### src/rtl/button_event_if.sv
// Button event bus between the debouncer and the gesture decoder.
// The master side (upstream debouncer) drives the stable level and its change
// strobe. The slave side (the decoder) returns the gesture pulses, the encoded
// event and the registered pressed level.
interface button_event_if;
  logic       btn_level;
  logic       btn_valid;
  logic       short_press;
  logic       long_press;
  logic       double_click;
  logic       event_valid;
  logic [1:0] event_code;
  logic       btn_pressed;

  modport master (
    output btn_level,
    output btn_valid,
    input  short_press,
    input  long_press,
    input  double_click,
    input  event_valid,
    input  event_code,
    input  btn_pressed
  );

  modport slave (
    input  btn_level,
    input  btn_valid,
    output short_press,
    output long_press,
    output double_click,
    output event_valid,
    output event_code,
    output btn_pressed
  );
endinterface

### src/rtl/button_event_decoder.sv
// Button gesture decoder: classifies short press, long press and double click
// from a debounced level plus its change strobe. All timing runs off an
// internal 1 ms tick. Every gesture phase change restarts the ms timebase, so
// the ms timer always measures time spent in the current phase.
module button_event_decoder #(
  parameter int CLK_FREQ_HZ = 10_000_000,
  parameter int IS_PULLUP   = 0,
  parameter int LONG_MS     = 1000,
  parameter int DCLICK_MS   = 300
) (
  input  logic          clk,
  input  logic          rst_n,
  button_event_if.slave bus
);

  localparam int PRESC_MAX = CLK_FREQ_HZ / 1000 - 1;
  localparam int PRESC_W   = (PRESC_MAX < 1) ? 1 : $clog2(PRESC_MAX + 1);

  localparam logic [PRESC_W-1:0] PRESC_TC   = PRESC_W'(PRESC_MAX);
  localparam logic [15:0]        LONG_TC    = 16'(LONG_MS);
  localparam logic [15:0]        DCLICK_TC  = 16'(DCLICK_MS);
  localparam logic [15:0]        MS_SAT     = 16'hFFFF;
  // Level the button shows when released; XOR with it yields "pressed".
  localparam logic               PULLUP_LVL = IS_PULLUP[0];

  localparam logic [1:0] CODE_NONE   = 2'b00;
  localparam logic [1:0] CODE_SHORT  = 2'b01;
  localparam logic [1:0] CODE_LONG   = 2'b10;
  localparam logic [1:0] CODE_DOUBLE = 2'b11;

  typedef enum logic [2:0] {
    ST_IDLE   = 3'd0,
    ST_PRESS1 = 3'd1,
    ST_HOLD   = 3'd2,
    ST_WAIT2  = 3'd3,
    ST_PRESS2 = 3'd4
  } state_t;

  state_t             state_r;
  logic [PRESC_W-1:0] presc_r;
  logic [15:0]        ms_r;
  logic               short_r;
  logic               long_r;
  logic               double_r;
  logic               event_valid_r;
  logic [1:0]         event_code_r;
  logic               pressed_r;

  logic pressed_s;
  logic press_edge_s;
  logic release_edge_s;
  logic ms_tick_s;
  logic long_hit_s;
  logic dclick_hit_s;

  // Decode strobe into press/release edges and evaluate the timing thresholds.
  always_comb begin
    pressed_s      = bus.btn_level ^ PULLUP_LVL;
    press_edge_s   = bus.btn_valid & pressed_s;
    release_edge_s = bus.btn_valid & ~pressed_s;
    ms_tick_s      = (presc_r == PRESC_TC);
    long_hit_s     = (ms_r >= LONG_TC);
    dclick_hit_s   = (ms_r >= DCLICK_TC);
  end

  // Gesture FSM with its timebase and registered event outputs; edges are
  // checked before timeouts so a button edge wins a same-cycle collision.
  always_ff @(posedge clk or negedge rst_n) begin
    if (!rst_n) begin
      state_r       <= ST_IDLE;
      presc_r       <= {PRESC_W{1'b0}};
      ms_r          <= 16'h0000;
      short_r       <= 1'b0;
      long_r        <= 1'b0;
      double_r      <= 1'b0;
      event_valid_r <= 1'b0;
      event_code_r  <= CODE_NONE;
      pressed_r     <= 1'b0;
    end else begin
      // Pulses last one cycle unless re-armed below.
      short_r       <= 1'b0;
      long_r        <= 1'b0;
      double_r      <= 1'b0;
      event_valid_r <= 1'b0;
      event_code_r  <= CODE_NONE;

      if (bus.btn_valid) begin
        pressed_r <= pressed_s;
      end else begin
        pressed_r <= pressed_r;
      end

      // Free-running timebase; a transition below overrides it with a clear.
      if (ms_tick_s) begin
        presc_r <= {PRESC_W{1'b0}};
      end else begin
        presc_r <= presc_r + PRESC_W'(1);
      end
      if (ms_tick_s && (ms_r != MS_SAT)) begin
        ms_r <= ms_r + 16'd1;
      end else begin
        ms_r <= ms_r;
      end

      case (state_r)
        ST_IDLE: begin
          if (press_edge_s) begin
            state_r <= ST_PRESS1;
            presc_r <= {PRESC_W{1'b0}};
            ms_r    <= 16'h0000;
          end
        end
        ST_PRESS1: begin
          if (release_edge_s) begin
            state_r <= ST_WAIT2;
            presc_r <= {PRESC_W{1'b0}};
            ms_r    <= 16'h0000;
          end else if (long_hit_s) begin
            state_r       <= ST_HOLD;
            presc_r       <= {PRESC_W{1'b0}};
            ms_r          <= 16'h0000;
            long_r        <= 1'b1;
            event_valid_r <= 1'b1;
            event_code_r  <= CODE_LONG;
          end
        end
        ST_HOLD: begin
          if (release_edge_s) begin
            state_r <= ST_IDLE;
            presc_r <= {PRESC_W{1'b0}};
            ms_r    <= 16'h0000;
          end
        end
        ST_WAIT2: begin
          if (press_edge_s) begin
            state_r <= ST_PRESS2;
            presc_r <= {PRESC_W{1'b0}};
            ms_r    <= 16'h0000;
          end else if (dclick_hit_s) begin
            state_r       <= ST_IDLE;
            presc_r       <= {PRESC_W{1'b0}};
            ms_r          <= 16'h0000;
            short_r       <= 1'b1;
            event_valid_r <= 1'b1;
            event_code_r  <= CODE_SHORT;
          end
        end
        ST_PRESS2: begin
          // No timeout here: however long the second press, it is a double click.
          if (release_edge_s) begin
            state_r       <= ST_IDLE;
            presc_r       <= {PRESC_W{1'b0}};
            ms_r          <= 16'h0000;
            double_r      <= 1'b1;
            event_valid_r <= 1'b1;
            event_code_r  <= CODE_DOUBLE;
          end
        end
        default: begin
          state_r <= ST_IDLE;
          presc_r <= {PRESC_W{1'b0}};
          ms_r    <= 16'h0000;
        end
      endcase
    end
  end

  assign bus.short_press  = short_r;
  assign bus.long_press   = long_r;
  assign bus.double_click = double_r;
  assign bus.event_valid  = event_valid_r;
  assign bus.event_code   = event_code_r;
  assign bus.btn_pressed  = pressed_r;

endmodule

### src/flat_wrapper.sv
// flat-port wrapper written by rule: the top's interface ports become plain ports
module button_event_decoder_flat 
#(
  parameter int CLK_FREQ_HZ = 10_000_000,
  parameter int IS_PULLUP   = 0,
  parameter int LONG_MS     = 1000,
  parameter int DCLICK_MS   = 300
)
  (clk, rst_n, bus_btn_level, bus_btn_valid, bus_short_press, bus_long_press, bus_double_click, bus_event_valid, bus_event_code, bus_btn_pressed);
  button_event_if bus_i ();
  input  logic clk;
  input  logic rst_n;
  input wire logic [$bits(bus_i.btn_level)-1:0] bus_btn_level;
  input wire logic [$bits(bus_i.btn_valid)-1:0] bus_btn_valid;
  output wire logic [$bits(bus_i.short_press)-1:0] bus_short_press;
  output wire logic [$bits(bus_i.long_press)-1:0] bus_long_press;
  output wire logic [$bits(bus_i.double_click)-1:0] bus_double_click;
  output wire logic [$bits(bus_i.event_valid)-1:0] bus_event_valid;
  output wire logic [$bits(bus_i.event_code)-1:0] bus_event_code;
  output wire logic [$bits(bus_i.btn_pressed)-1:0] bus_btn_pressed;
  assign bus_i.btn_level = bus_btn_level;
  assign bus_i.btn_valid = bus_btn_valid;
  assign bus_short_press = bus_i.short_press;
  assign bus_long_press = bus_i.long_press;
  assign bus_double_click = bus_i.double_click;
  assign bus_event_valid = bus_i.event_valid;
  assign bus_event_code = bus_i.event_code;
  assign bus_btn_pressed = bus_i.btn_pressed;
  button_event_decoder #(.CLK_FREQ_HZ(CLK_FREQ_HZ), .IS_PULLUP(IS_PULLUP), .LONG_MS(LONG_MS), .DCLICK_MS(DCLICK_MS)) u_core (.clk(clk), .rst_n(rst_n), .bus(bus_i));
endmodule
### config.mk
export PLATFORM = asap7
export DESIGN_NAME = button_event_decoder_flat
export DESIGN_NICKNAME = d
export VERILOG_FILES = /design/src/rtl/button_event_if.sv /design/src/rtl/button_event_decoder.sv /design/src/flat_wrapper.sv
export SDC_FILE = /design/constraint.sdc
export NUM_CORES = 1
export LEC_CHECK = 0
export BUFFER_PORTS_ARGS = -buffer_cell BUFx2_ASAP7_75t_R
export CAP_MARGIN = 20
export CORE_MARGIN = 0.5
export CORE_UTILIZATION = 45
export CORNER = WC
export DETAILED_ROUTE_END_ITERATION = 12
export PLACE_DENSITY_LB_ADDON = 0.12
export SYNTH_ARGS = -nofsm -noshare
export SYNTH_HDL_FRONTEND = slang
export SYNTH_SLANG_ARGS = --single-unit
### constraint.sdc
# times in ps, capacitances in fF
create_clock -name clk -period 620 [get_ports clk]
set_input_delay 93 -clock clk [delete_from_list [all_inputs] [get_ports clk]]
set_output_delay 93 -clock clk [all_outputs]
set_load 1 [all_outputs]
==> flow_summary.json, run 1 <==
{
  "cts-resized-gates": 0,
  "finalMaxSlewViolations": 0,
  "slowest_delay_ps": 131,
  "drc_errors": 0,
  "num_vias": 2214,
  "crit_fanout": 13,
  "grt_max_degree": 30,
  "tritoncts": "done",
  "p_per_area_nw_per_um2": 3604,
  "synth-main-ff-cell": "DFFASRHQNx1",
  "synthTopCellsByArea": "DFFASRHQNx1 46%, NAND2x1 4.5%, AND3x1 4.2%",
  "synth_top_cell_area_share": 0.4584,
  "hp-class": "input pin to asynchronous set/reset pin",
  "r2r_cells": 6,
  "gp_congestion": 0.5171,
  "drive_gt1_frac": 0.2437,
  "synth_area_sq_um": 33.08,
  "htreeDepth": 2,
  "worst_ep_required_time_ps": 673,
  "ys_types": 35,
  "worst_setup_path_start_kind": "flip-flop",
  "path_class": "flip-flop to flip-flop",
  "clockRootBuffer": "BUFx2",
  "dp_hpwl_um": 388.9,
  "yosysMostFrequentCell": "DFFASRHQNx1",
  "std_cell_rows": 31,
  "placement.io_buffers": 10,
  "pre_cts_slack_ps": 109.0,
  "cts_hold_buf": 0,
  "clock_latency_ps": 80,
  "cts_buffer_depth": 2,
  "yosys.area.top_type": "DFFASRHQNx1",
  "reg2reg_to": "u_core.ms_r[4]",
  "synthCells": 229,
  "cts_sinks": 40,
  "cp.arrival_ps": 573,
  "min_period_over_period": 0.8382,
  "async_flop_share": 1.000,
  "synth.top_cells.by_count": "40 x DFFASRHQNx1, 30 x INVx1, 17 x NAND2x1",
  "path_buf_inv": 1,
  "core_sq_um": 71.41,
  "ir_drop_uv": 1162,
  "leakagePower_nw": 354.1,
  "post_cts.repair.setup_buffers": 0,
  "finalCriticalPeriod_ps": 519.7,
  "start_util": 0.4632,
  "yosys_warnings": 1,
  "worstSetupPathDepth": 6,
  "fin_nets": 282,
  "ys_ff_latch": 40,
  "dieWidth_um": 9.574,
  "syn_avg_cell_area_sq_um": 0.1445,
  "ys_seq_area_frac": 0.4584,
  "dr.pass1.iters": 2,
  "drv_cap": 0,
  "post-route-util": 0.5255,
  "grt_pass1_vias": 2009,
  "clkTransAtPathRegs_ps": 57,
  "die_area_sq_um": 91.66,
  "final.setup.tns_ps": 0,
  "skew_ps": 9.128,
  "drtIter0Drc": 27,
  "wire_per_inst_um": 1.566,
  "status": "completed",
  "n_antenna_cell": 0,
  "slowest_stage": "DFFASRHQNx1",
  "fmaxAchievable_mhz": 1924,
  "timing.rr.start": "u_core.presc_r[0]",
  "vias_per_cell": 6.493,
  "grt.overflow.total": 0,
  "slew_headroom": 0.4528,
  "grt_pass1_wl_um": 910,
  "grt_usage": 0.07893,
  "dieHeight_um": 9.574,
  "crit_path_cell_trace": "OR4x1 -> OR5x1 -> AOI211x1 -> BUFx2 -> AO21x1 -> AND3x2",
  "rsz0062_at_grt": "no",
  "path_delay_family": "simple AND/OR/NAND/NOR gates",
  "drt_wl_total_um": 534,
  "syn_to_final_growth_pct": 13.44,
  "r2r_setup_slack_ps": 100,
  "setup_violations": 0,
  "antenna_left": 0,
  "hold_viol": 0,
  "cp-endpoint": "u_core.ms_r[4]",
  "numCtsBuffers": 5,
  "worstSetupEndpointType": "flip-flop",
  "fin_ws_ps": 100.3,
  "worst_pin_slew_ps": 175.1,
  "critPathLaunch": "u_core.presc_r[0]",
  "ios": 11
}
kinds of logic after synthesis:
kind of cell	after synthesis	share of synthesized area
simple gates	103	0.3050
flops	40	0.4584
buf+inv	40	0.06435
compound gates	39	0.1419
xor+xnor	6	0.02909
other cells	1	0.001322
per-stage QoR:
stage,hold slack (ps),area [sq um],std cells,power (mW)
2_1_floorplan,64.75,34.79,268,0.09608
3_3_place_gp,101.6,36.74,333,0.1025
3_5_place_dp,102.4,36.74,333,0.1025
4_1_cts,29.35,37.53,341,0.1367
5_1_grt,29.03,37.53,341,0.1420
6_report,29.18,37.53,341,0.1353
report_power, final:
part	total (mW)	leakage (nW)	internal (mW)	switching (mW)
Clock	0.0341	12.4	0.0155	0.0186
Sequential	0.0512	74.8	0.0436	0.00752
Combinational	0.0499	267	0.0194	0.0303
cell type report:
cell class                 instances  area, sq um
inverter                          30        1.312
tap                               62        1.808
tie                               40        1.750
fill                             404        33.88
clock inverter                     1      0.07290
clock buffer                       7       0.7144
timing repair buffer              13       0.9623
sequential                        40        15.16
multi-input combinational        148        15.75
worst min path at each step:
stage | start | to | slack (ps) | cells past startpoint
6_report | rst_n | u_core.presc_r[5] | 29 | 1
3_5_place_dp | u_core.ms_r[7] | u_core.ms_r[7] | 102 | 1
4_1_cts | rst_n | u_core.presc_r[5] | 29 | 1
3_3_place_gp | u_core.ms_r[7] | u_core.ms_r[7] | 102 | 1
5_1_grt | rst_n | u_core.presc_r[5] | 29 | 1
2_1_floorplan | rst_n | u_core.bus.btn_pressed | 65 | 0
metal layers:
layer	part of all wire	vias up	track usage	wire length (um)
M1	-	849	-	-
M2	0.42	1267	0.1866	226
M3	0.50	83	0.1598	267
M4	0.056	15	0.01840	30
M5	0.017	0	0.02059	9
M6	0	0	0	0
M7	0	-	0	0
flip-flops by register name, summed over array words and instances, names as in the netlist:
signal                   flops
u_core.ms_r                 16
u_core.bus.event_valid       1
u_core.presc_r              14
u_core.bus.double_click      1
u_core.bus.btn_pressed       1
u_core.bus.event_code        2
u_core.bus.short_press       1
u_core.state_r               3
u_core.bus.long_press        1
worst register-to-register path, stage by stage, from the launching register on:
cell	delay [ps]
DFFASRHQNx1	131
OR4x1	95
OR5x1	90
AOI211x1	26
BUFx2	66
AO21x1	45
AND3x2	41
placed cells by master (no fill, tap or decap):
cell,instances
DFFASRHQNx1,40
TIEHIx1,40
INVx1,30
NAND2x1,17
BUFx2,17
AND3x1,16
AO21x1,14
OR3x1,13
AND4x1,9
OR2x2,8
AND2x2,8
NOR2x1,7
OA211x2,7
AND3x2,5
OA21x2,5
NOR3x1,4
XOR2x2,4
OR5x2,3
OR4x1,3
NAND3x1,3
OR5x1,3
AOI211x1,3
OAI21x1,3
AND5x1,2
AOI21x1,2
XNOR2x2,2
BUFx8,2
OR3x2,1
OR2x4,1
AO31x2,1
AO221x1,1
AO211x2,1
AOI221x1,1
OA31x2,1
INVx3,1
BUFx3,1
No activity file was read; power rests on OpenSTA's default activity.
==> run 2: changes to the inputs <==
Clock period 620 ps to 455 ps, I/O delays scaled along.
==> flow_summary.json, run 2 (same netlist as run 1, synthesis figures left out) <==
{
  "status": "completed",
  "syn_to_final_growth_pct": 19.39,
  "dieHeight_um": 9.574,
  "regArea_sq_um": 15.16,
  "drtIter0Drc": 35,
  "cp-endpoint": "u_core.presc_r[4]",
  "ir_drop_uv": 1879,
  "die_area_sq_um": 91.66,
  "cp.arrival_ps": 494,
  "rsz0062_at_grt": "yes",
  "drt_wl_total_um": 571,
  "wire_per_inst_um": 1.564,
  "fmaxAchievable_mhz": 2266,
  "r2r_setup_slack_ps": 14,
  "std_cell_rows": 31,
  "clock_latency_ps": 80,
  "reg2reg_to": "u_core.presc_r[4]",
  "grt_max_degree": 23,
  "fin_nets": 306,
  "leakagePower_nw": 399.1,
  "tritoncts": "done",
  "power_switching_mw": 0.08091,
  "finalCriticalPeriod_ps": 441.2,
  "seqPwrFrac": 0.340,
  "drive_gt1_frac": 0.3036,
  "grt_pass1_vias": 2131,
  "dr_wl_m4_um": 35,
  "crit_fanout": 22,
  "setup_violations": 0,
  "clkTransAtPathRegs_ps": 59,
  "drc_errors": 0,
  "vias_per_cell": 6.312,
  "grt_usage": 0.08311,
  "worst_setup_path_start_kind": "flip-flop",
  "dieWidth_um": 9.574,
  "drv_cap": 0,
  "cts_sinks": 40,
  "path_delay_family": "simple AND/OR/NAND/NOR gates",
  "n_fill_cell": 381,
  "worstSetupEndpointType": "flip-flop",
  "cp_common_cell": "AND4x1",
  "hp-class": "input pin to asynchronous set/reset pin",
  "antenna_left": 0,
  "slew_headroom": 0.5354,
  "r2r_cells": 6,
  "timing.rr.start": "u_core.ms_r[13]",
  "p_int_mw": 0.1147,
  "finalMaxSlewViolations": 0,
  "dr.pass1.iters": 2,
  "clockRootBuffer": "BUFx2",
  "grt.overflow.total": 0,
  "post-route-util": 0.5531,
  "core_sq_um": 71.41,
  "skew_ps": 7.731,
  "grt_pass1_wl_um": 942,
  "dp_hpwl_um": 422.9,
  "hold_viol": 0,
  "wl_m3_um": 298,
  "cts_buffer_depth": 2,
  "final.setup.tns_ps": 0,
  "largestRegisters": "u_core.ms_r: 16 flops, u_core.presc_r: 14 flops, u_core.state_r: 3 flops",
  "ios": 11,
  "min_period_over_period": 0.9697,
  "p_clk_frac": 0.246,
  "worst_ep_required_time_ps": 508,
  "wl_m2_um": 228,
  "slowest_delay_ps": 110,
  "worstSetupPathDepth": 6,
  "sw_frac_of_total": 0.4127,
  "regMostFlops": "u_core.ms_r",
  "largest_reg_flops": 16,
  "placement.io_buffers": 10,
  "worst_pin_slew_ps": 148.7,
  "htreeDepth": 2,
  "n_antenna_cell": 0,
  "path_class": "flip-flop to flip-flop",
  "gp_congestion": 0.5638,
  "critPathLaunch": "u_core.ms_r[13]",
  "layout_common_cells": "40 x DFFASRHQNx1, 40 x TIEHIx1, 38 x BUFx2, 30 x INVx1, 17 x NAND2x1",
  "path_buf_inv": 1,
  "num_vias": 2304,
  "p_total_mw": 0.1961,
  "whs_ps": 17.21,
  "p_per_area_nw_per_um2": 4964,
  "crit_path_cell_trace": "AND4x1 -> OA211x2 -> AND3x1 -> OR3x1 -> BUFx6f -> AND4x1",
  "comb_power_share": 0.414,
  "start_util": 0.4632,
  "numCtsBuffers": 5,
  "slowest_stage": "DFFASRHQNx1",
  "multiInputGateArea_sq_um": 15.75
}
==> run 2: cell count changes in the layout (fill, tap and decap cells not counted) <==
cell	previous run	this run
BUFx6f	0	3
BUFx2	17	38
==> run 2: routing by layer <==
metal  GRT usage  vias to the layer above  share of wire
M1             -                      897              -
M5       0.01772                        0          0.016
M3        0.1717                       96           0.52
M7             0                        -              0
M2        0.1956                     1301           0.40
M6             0                        0              0
M4       0.01978                       10          0.061
==> run 2: power by group through the flow <==
stage | registers, mW | clock network, mW | logic [mW]
5_1_grt | 0.0671 | 0.0516 | 0.0853
4_1_cts | 0.0665 | 0.0488 | 0.0812
2_1_floorplan | 0.0701 | 0 | 0.0607
3_5_place_dp | 0.0681 | 0 | 0.0807
3_3_place_gp | 0.0683 | 0 | 0.0811
6_report | 0.0667 | 0.0482 | 0.0812
==> run 2: worst min path at each step <==
stage	slack [ps]	start	end	cells after the start
after floorplan	40	rst_n	u_core.bus.btn_pressed	0
after global placement	98	rst_n	u_core.presc_r[6]	1
after detailed placement	99	rst_n	u_core.presc_r[6]	1
after CTS	20	rst_n	u_core.presc_r[6]	2
after global routing	18	rst_n	u_core.presc_r[6]	2
final	17	rst_n	u_core.presc_r[7]	2
==> run 2: final cells by class <==
cell class / count / share of cell area
Multi-Input combinational cell: 148 / 0.3987
Tie cell: 40 / 0.04430
Tap cell: 62 / 0.04577
Clock inverter: 1 / 0.001846
Clock buffer: 7 / 0.01809
Timing Repair Buffer: 37 / 0.07420
Inverter: 30 / 0.03322
Sequential cell: 40 / 0.3839
==> run 2: what timing repair did <==
action | in CTS | in global routing
setup buffers | 0 | 0
endpoints found under the setup margin | 0 | 2
hold endpoints to repair | 5 | 0
hold buffers | 1 | 0
gates resized for setup | 0 | 0
==> run 2: through the flow <==
stage | setup slack, ps | instances | area (sq um)
5_1_grt | -0.4077 | 365 | 39.50
3_3_place_gp | 17.06 | 356 | 38.64
6_report | 13.79 | 365 | 39.50
3_5_place_dp | 20.64 | 356 | 38.64
4_1_cts | 11.36 | 365 | 39.50
2_1_floorplan | -31.86 | 268 | 34.79
==> run 3: changes to the inputs <==
Clock period 455 ps to 550 ps, I/O delays scaled along.
==> flow_summary.json, run 3 (same netlist as run 1, synthesis figures left out) <==
{
  "worstSetupEndpointType": "flip-flop",
  "pre_cts_slack_ps": 59.14,
  "finalMaxSlewViolations": 0,
  "numCtsBuffers": 5,
  "vias_per_cell": 6.415,
  "wl_m3_um": 278,
  "start_util": 0.4632,
  "tritoncts": "done",
  "dieHeight_um": 9.574,
  "path_class": "flip-flop to flip-flop",
  "drtIter0Drc": 19,
  "core_sq_um": 71.41,
  "stdcell_area_sq_um": 38.02,
  "slew_headroom": 0.4502,
  "skew_ps": 9.868,
  "grt_usage": 0.08138,
  "post_cts.repair.setup_buffers": 0,
  "grt_pass1_wl_um": 921,
  "crit_fanout": 11,
  "fin_nets": 289,
  "placed_cell_area_sq_um": 37.38,
  "gp_congestion": 0.5285,
  "status": "completed",
  "whs_ps": 21.17,
  "final_cells": 347,
  "dr_wl_m4_um": 32,
  "largestRegisters": "u_core.ms_r: 16 flops, u_core.presc_r: 14 flops, u_core.state_r: 3 flops",
  "grt_max_degree": 27,
  "drv_cap": 0,
  "power_switching_mw": 0.06470,
  "sw_frac_of_total": 0.4126,
  "syn_to_final_growth_pct": 14.94,
  "p_total_mw": 0.1568,
  "placement.io_buffers": 10,
  "hp-class": "input pin to asynchronous set/reset pin",
  "cts_hold_buf": 0,
  "layout_common_cells": "40 x DFFASRHQNx1, 40 x TIEHIx1, 30 x INVx1, 24 x BUFx2, 17 x NAND2x1",
  "wl_m2_um": 228,
  "r2r_setup_slack_ps": 51,
  "clkTransAtPathRegs_ps": 55,
  "cp.arrival_ps": 547,
  "grt.overflow.total": 0,
  "ios": 11,
  "fin_ws_ps": 50.90,
  "rsz0062_at_grt": "no",
  "drt_wl_total_um": 548,
  "num_vias": 2226,
  "fmaxAchievable_mhz": 2004,
  "std_cell_rows": 31,
  "dp_hpwl_um": 409.6,
  "worst_ep_required_time_ps": 598,
  "placed_cells": 340,
  "drive_gt1_frac": 0.2596,
  "clock_latency_ps": 79,
  "post-route-util": 0.5325,
  "cts-resized-gates": 0,
  "wire_per_inst_um": 1.579,
  "worst_setup_path_start_kind": "flip-flop",
  "htreeDepth": 2,
  "n_antenna_cell": 0,
  "cts_buffer_depth": 2,
  "finalCriticalPeriod_ps": 499.1,
  "leakagePower_nw": 363.9,
  "regMostFlops": "u_core.ms_r",
  "die_area_sq_um": 91.66,
  "hold_viol": 0,
  "drc_errors": 0,
  "p_int_mw": 0.09176,
  "p_per_area_nw_per_um2": 4124,
  "grt_pass1_vias": 2031,
  "dieWidth_um": 9.574,
  "min_period_over_period": 0.9074,
  "dr.pass1.iters": 3,
  "antenna_left": 0,
  "clockRootBuffer": "BUFx2",
  "p_clk_frac": 0.222,
  "setup_violations": 0,
  "largest_reg_flops": 16,
  "comb_power_share": 0.414,
  "n_fill_cell": 398,
  "timing.rr.start": "u_core.ms_r[3]",
  "worst_pin_slew_ps": 175.9,
  "cts_sinks": 40,
  "ir_drop_uv": 1152,
  "seqPwrFrac": 0.364,
  "reg2reg_to": "u_core.presc_r[5]",
  "final.setup.tns_ps": 0,
  "r2r_cells": 6
}
## run 3: changes by cell type in the layout (fill, tap and decap cells not counted), sizes merged
cell / before / now
BUF: 44 / 27
INV: 31 / 30
## run 3: metal layers
| metal | share of wire | vias up | global-route usage |
|---|---|---|---|
| M2 | 0.42 | 1274 | 0.1966 |
| M5 | 0.016 | 0 | 0.01916 |
| M6 | 0 | 0 | 0 |
| M1 | - | 862 | - |
| M3 | 0.51 | 79 | 0.1630 |
| M7 | 0 | - | 0 |
| M4 | 0.058 | 11 | 0.01886 |
## run 3: critical path: stages (launching register included)
cell and delay [ps]:
DFFASRHQNx1 117, OA211x2 53, AO221x1 42, AND5x1 76, OR3x1 78, BUFx6f 55
AND4x1 44
## run 3: area by class of cell
cell class / count / area [sq um] / share of cell area
Clock buffer: 7 / 0.6415 / 0.01687
Timing Repair Buffer: 20 / 1.604 / 0.04218
Tie cell: 40 / 1.750 / 0.04601
Inverter: 30 / 1.312 / 0.03451
Sequential cell: 40 / 15.16 / 0.3988
Multi-Input combinational cell: 148 / 15.75 / 0.4141
Tap cell: 62 / 1.808 / 0.04755
## run 3: worst max path at each step
stage / startpoint / end / slack (ps) / cells after the start
2_1_floorplan: u_core.presc_r[0] / u_core.ms_r[6] / 61 / 6
3_3_place_gp: u_core.ms_r[3] / u_core.presc_r[9] / 61 / 6
3_5_place_dp: u_core.ms_r[3] / u_core.presc_r[5] / 59 / 6
4_1_cts: u_core.ms_r[3] / u_core.presc_r[5] / 51 / 6
5_1_grt: u_core.presc_r[0] / u_core.ms_r[6] / 38 / 6
6_report: u_core.ms_r[3] / u_core.presc_r[5] / 51 / 6
## run 3: power by group through the flow
| stage | clock network [mW] | logic [mW] | registers [mW] |
|---|---|---|---|
| global placement | 0 | 0.0648 | 0.0582 |
| global route | 0.0374 | 0.0691 | 0.0578 |
| floorplan | 0 | 0.0503 | 0.0580 |
| detailed placement | 0 | 0.0652 | 0.0582 |
| finish | 0.0348 | 0.0649 | 0.0571 |
| CTS | 0.0355 | 0.0652 | 0.0570 |
